`src/rtl/if_fetch.sv`:
```
// Instruction fetch stage: issues word-aligned fetch requests, tracks up to two
// outstanding requests, buffers returned instructions in order and discards
// responses that belong to a flushed (redirected or reset) fetch stream.
module if_fetch #(
  parameter logic [31:0] RESET_PC  = 32'h0000_0000,
  parameter logic [31:0] NOP_INSTR = 32'h0000_0013
) (
  input  logic        clk,
  input  logic        reset,
  input  logic        stall,
  input  logic        redirect,
  input  logic [31:0] redirect_pc,
  output logic        imem_req,
  output logic [31:0] imem_addr,
  input  logic        imem_gnt,
  input  logic        imem_rvalid,
  input  logic [31:0] imem_rdata,
  output logic [31:0] instr_out,
  output logic [31:0] pc_out,
  output logic        valid_out
);

  logic [31:0] fpc_q, fpc_d;
  logic [31:0] pend_pc_q   [2];
  logic [31:0] pend_pc_d   [2];
  logic [1:0]  pend_cnt_q, pend_cnt_d;
  logic [31:0] buf_pc_q    [2];
  logic [31:0] buf_pc_d    [2];
  logic [31:0] buf_instr_q [2];
  logic [31:0] buf_instr_d [2];
  logic [1:0]  buf_cnt_q, buf_cnt_d;
  logic [1:0]  drop_cnt_q, drop_cnt_d;

  logic        pop;
  logic        grant;
  logic        rsp_owned;
  logic        rsp_keep;
  logic [2:0]  credit_used;

  assign valid_out = !reset && (buf_cnt_q != 2'd0);
  assign instr_out = valid_out ? buf_instr_q[0] : NOP_INSTR;
  assign pc_out    = valid_out ? buf_pc_q[0] : 32'h0;
  assign pop       = valid_out && !stall;

  // Credit covers buffered, pending and to-be-dropped entries; an entry leaving the
  // buffer this cycle frees its slot immediately so a zero-wait memory streams
  // one instruction per cycle.
  assign credit_used = {1'b0, buf_cnt_q} + {1'b0, pend_cnt_q} + {1'b0, drop_cnt_q}
                     - {2'b00, pop};
  assign imem_req    = !reset && !redirect && (credit_used < 3'd2);
  assign imem_addr   = fpc_q;
  assign grant       = imem_req && imem_gnt;

  // A response matches some outstanding request; it is kept only when no older
  // dropped requests are ahead of it and no flush happens this cycle.
  assign rsp_owned = imem_rvalid && ((pend_cnt_q != 2'd0) || (drop_cnt_q != 2'd0));
  assign rsp_keep  = imem_rvalid && (drop_cnt_q == 2'd0) && (pend_cnt_q != 2'd0) && !redirect;

  // Next-state: pop, then accept response, then record grant; redirect flushes.
  always_comb begin
    fpc_d      = fpc_q;
    pend_cnt_d = pend_cnt_q;
    buf_cnt_d  = buf_cnt_q;
    drop_cnt_d = drop_cnt_q;
    for (int i = 0; i < 2; i++) begin
      pend_pc_d[i]   = pend_pc_q[i];
      buf_pc_d[i]    = buf_pc_q[i];
      buf_instr_d[i] = buf_instr_q[i];
    end

    if (pop) begin
      buf_pc_d[0]    = buf_pc_q[1];
      buf_instr_d[0] = buf_instr_q[1];
      buf_cnt_d      = buf_cnt_q - 2'd1;
    end

    if (rsp_keep) begin
      buf_pc_d[buf_cnt_d[0]]    = pend_pc_q[0];
      buf_instr_d[buf_cnt_d[0]] = imem_rdata;
      buf_cnt_d                 = buf_cnt_d + 2'd1;
      pend_pc_d[0]              = pend_pc_q[1];
      pend_cnt_d                = pend_cnt_q - 2'd1;
    end else if (imem_rvalid && (drop_cnt_q != 2'd0)) begin
      drop_cnt_d = drop_cnt_q - 2'd1;
    end

    if (grant) begin
      pend_pc_d[pend_cnt_d[0]] = fpc_q;
      pend_cnt_d               = pend_cnt_d + 2'd1;
      fpc_d                    = fpc_q + 32'd4;
    end

    if (redirect) begin
      fpc_d      = {redirect_pc[31:2], 2'b00};
      buf_cnt_d  = 2'd0;
      pend_cnt_d = 2'd0;
      // Every outstanding request becomes a drop; one arriving now is consumed.
      drop_cnt_d = drop_cnt_q + pend_cnt_q - {1'b0, rsp_owned};
    end
  end

  // Control state with synchronous reset.
  always_ff @(posedge clk) begin
    if (reset) begin
      fpc_q      <= RESET_PC;
      pend_cnt_q <= 2'd0;
      buf_cnt_q  <= 2'd0;
      drop_cnt_q <= 2'd0;
    end else begin
      fpc_q      <= fpc_d;
      pend_cnt_q <= pend_cnt_d;
      buf_cnt_q  <= buf_cnt_d;
      drop_cnt_q <= drop_cnt_d;
    end
  end

  // Queue and buffer payloads; meaningful only under their counts.
  always_ff @(posedge clk) begin
    for (int i = 0; i < 2; i++) begin
      pend_pc_q[i]   <= pend_pc_d[i];
      buf_pc_q[i]    <= buf_pc_d[i];
      buf_instr_q[i] <= buf_instr_d[i];
    end
  end

endmodule

```
`config.mk`:
```
export PLATFORM = ihp-sg13g2
export DESIGN_NAME = if_fetch
export DESIGN_NICKNAME = d
export VERILOG_FILES = /design/src/rtl/if_fetch.sv
export SDC_FILE = /design/constraint.sdc
export NUM_CORES = 1
export LEC_CHECK = 0
export BUFFER_PORTS_ARGS = -buffer_cell sg13g2_buf_2
export CAP_MARGIN = 10
export CELL_PAD_IN_SITES_DETAIL_PLACEMENT = 0
export CELL_PAD_IN_SITES_GLOBAL_PLACEMENT = 1
export CORE_ASPECT_RATIO = 0.7
export CORE_MARGIN = 24
export CORE_UTILIZATION = 53
export CTS_BUF_LIST = sg13g2_buf_4 sg13g2_buf_8
export DETAILED_ROUTE_END_ITERATION = 8
export PLACE_DENSITY = 0.86
export SLEW_MARGIN = 5
export SYNTH_ARGS = -nofsm -noshare
export SYNTH_HDL_FRONTEND = slang
export SYNTH_SLANG_ARGS = --single-unit
```
`constraint.sdc`:
```
create_clock -name clk -period 4.85 [get_ports clk]
set_input_delay 1.455 -clock clk [delete_from_list [all_inputs] [get_ports clk]]
set_output_delay 1.455 -clock clk [all_outputs]
set_load 0.03 [all_outputs]
```
==> metrics.cfg <==
[status]
outcome = finished clean

[power_and_ir_drop]
p_per_area_nw_per_um2 = 182.5
internal_power_uw = 3722
p_sw_uw = 719.1
p_sw_share_pct = 16.19
power.total_uw = 4442
pwr-share-comb_pct = 8.4
seqPwrFrac_pct = 66.8
clock_power_share_pct = 24.8
power.leakage_uw = 0.9417
peakVddDrop_v = 0.003138

[sta]
finalSetupViolations = 0
report.final.hold_viol_count = 0
tightestPinTransition_ps = 550.4
drv_fanout = 0
finalCriticalPeriod_ps = 4050
hold_slack_ps = 274.6
period_share_pct = 83.50
slew_viol_final = 0
tns_ps = 0
skew_ps = 5.495
rsz0062_at_grt = no
max_slew_margin_pct = 78.05
timing.fmax_ghz = 0.2469

[clock_network]
clockBufferDepth = 3
cts.sinks = 228
path_clk_slew_ps = 30
hold_buffers = 0
clock_latency_ps = 270
cts_max_level = 3
cts_root_buf = buf_8
cts_made_buffers = 38
ctsResizeCount = 0
cts_tree = built
cts_setup_buffers = 0

[detailed_routing]
wl_metal2_um = 20770
dr.pass1.iters = 4
vias_per_cell = 5.427
wl_metal3_um = 16270
drc = 0
ant_nets = 0
vias = 7462
drt_wl_total_um = 37560
wire_per_inst_um = 27.31
initialDrtViolationCount = 289
routed-wl-metal4_um = 502

[logic_synthesis]
synthCells = 938
ys_types = 35
yosys_register_bits = 228
postSynthAreaPerCell_um2 = 21.90
synth_area_um2 = 20540
ys.warnings.count = 1
synth-seq-area-share_pct = 54.37

[cells_and_area]
post_route_cells_drive_above_1_share_pct = 15.42
syn_to_final_growth_pct = 18.50
nNetsFinal = 1443
finalNonFillerCells = 1375
final_core_util_pct = 65.19
antenna_cells = 0

[floorplan]
die_area_um2 = 60260
core.rowCount = 42
io_pins = 168
die_h_um = 212.7
start_util_pct = 55.01
tap_cells = 0
core_um2 = 37340
die_w_um = 283.3

[global_routing]
track_usage_pct = 8.111
grt_pass1_wl_um = 57720
grt_max_degree = 9
grt_overflow = 0
grt_pass1_vias = 8119
grt_antenna_before_repair = 0

[critical_path]
crit_family = buffers and inverters
critPathRequiredTime_ps = 3390
critPathKind = in -> out
critPathMaxFanout = 8
end_kind = primary output
start_kind = input pin
slowest_stage = nor2_1
max_stage_delay_ps = 250
crit_buf_inv = 5
crit_chain = buf_2, nor2_1, buf_1, buf_1, buf_1, and2_1, buf_2
cpMostUsedCell = buf_1
worstPathArrival_ps = 2590

[placement]
routabilityCongestion = 0.5215
hpwl_um = 29090
dp_cells = 1333
io_buffers = 163

[flow_run]
max_cap_viol_count = 0

[hold_path]
hp-class = reg -> reg

sequential cells by signal (all words and copies together), names as in the netlist:
name,count
buf_cnt_q,2
buf_instr_q,64
buf_pc_q,64
drop_cnt_q,2
imem_addr,30
pend_cnt_q,2
pend_pc_q,64
metrics by stage:
| stage | area [µm²] | setup slack (ps) |
|---|---|---|
| after floorplan | 22200 | 1227 |
| after global placement | 23370 | 768.7 |
| after detailed placement | 23370 | 754.1 |
| after CTS | 24340 | 741.9 |
| after global routing | 24340 | 646.7 |
| final | 24340 | 800.1 |
cell families (layout without fill, tap and decap cells):
| kind of cell | Yosys count | count (layout) | share of synthesized area, % |
|---|---|---|---|
| compound gates | 94 | 94 | 4.301 |
| simple gates | 209 | 209 | 9.442 |
| mux | 289 | 289 | 25.53 |
| flops | 228 | 228 | 54.37 |
| other cells | 2 | 230 | 0.07066 |
| xor+xnor | 19 | 19 | 1.343 |
| buf+inv | 97 | 306 | 4.946 |
metal layers:
| metal | share of wire (%) | track usage (%) |
|---|---|---|
| Metal2 | 55 | 20.35 |
| Metal3 | 43 | 12.89 |
| Metal4 | 1.3 | 0 |
| Metal5 | 0.029 | 0 |
cell usage in the layout (no fill, tap or decap), drive strengths merged, types with 20 or more instances in the layout:
master  instances
mux2          289
a21oi          27
o21ai          61
tiehi         228
and2           68
nor2           35
buf           288
nor3           20
dfrbpq        228
final timing paths:
check / startpoint / to / slack (ps) / cells past startpoint
hold reg to reg: pend_pc_q[0][33]$_DFFE_PP_ / pend_pc_q[0][33]$_DFFE_PP_ / 270 / 1
hold / removal: pend_pc_q[0][33]$_DFFE_PP_ / pend_pc_q[0][33]$_DFFE_PP_ / 270 / 1
setup reg to reg: pend_cnt_q[0]$_SDFF_PP0_ / pend_pc_q[0][40]$_DFFE_PP_ / 2220 / 9
setup / recovery: reset / pc_out[6] / 800 / 7
synthesized netlist by cell type:
library cell | number | area share (%)
a21o_1 | 1 | 0.062
a21oi_1 | 27 | 1.2
a221oi_1 | 5 | 0.35
and2_1 | 68 | 3.0
and3_1 | 2 | 0.12
and4_1 | 10 | 0.71
buf_1 | 49 | 1.7
buf_16 | 3 | 0.66
buf_2 | 7 | 0.31
buf_4 | 14 | 0.99
buf_8 | 7 | 0.80
dfrbpq_1 | 228 | 54
inv_1 | 17 | 0.45
mux2_1 | 289 | 26
nand2_1 | 18 | 0.64
nand2b_1 | 8 | 0.35
nand2b_2 | 1 | 0.071
nand3_1 | 9 | 0.40
nand3b_1 | 1 | 0.062
nand4_1 | 7 | 0.37
nor2_1 | 34 | 1.2
nor2_2 | 1 | 0.053
nor2b_1 | 16 | 0.71
nor3_1 | 18 | 0.79
nor3_2 | 2 | 0.16
nor4_1 | 5 | 0.26
o21ai_1 | 61 | 2.7
or2_1 | 3 | 0.13
or3_1 | 2 | 0.12
or3_2 | 1 | 0.071
or4_1 | 3 | 0.21
tiehi | 1 | 0.035
tielo | 1 | 0.035
xnor2_1 | 6 | 0.42
xor2_1 | 13 | 0.92
worst register-to-register path, stage by stage, from the launching register on:
cell and delay, ps:
dfrbpq_1 220, buf_1 160, and2_1 160, o21ai_1 80, a21oi_1 390, or2_1 330, and4_1 400, buf_1 270
buf_1 290, mux2_1 220
final cells by class:
class	instances	area, µm²
timing repair buffer	247	2092
tie	230	1669
multi-input combinational	611	8343
clock inverter	1	10.89
clock buffer	41	967.1
fill	1851	13000
sequential	228	11170
inverter	17	92.53
power groups by stage:
stage          Combinational (µW)  Clock, µW  Sequential (µW)
5_1_grt                       410       1190             2990
3_5_place_dp                  371          0             3000
2_1_floorplan                 297          0             2960
4_1_cts                       374       1120             2970
6_report                      375       1100             2970
3_3_place_gp                  361          0             2990
No activity file was read; power rests on OpenSTA's default activity.
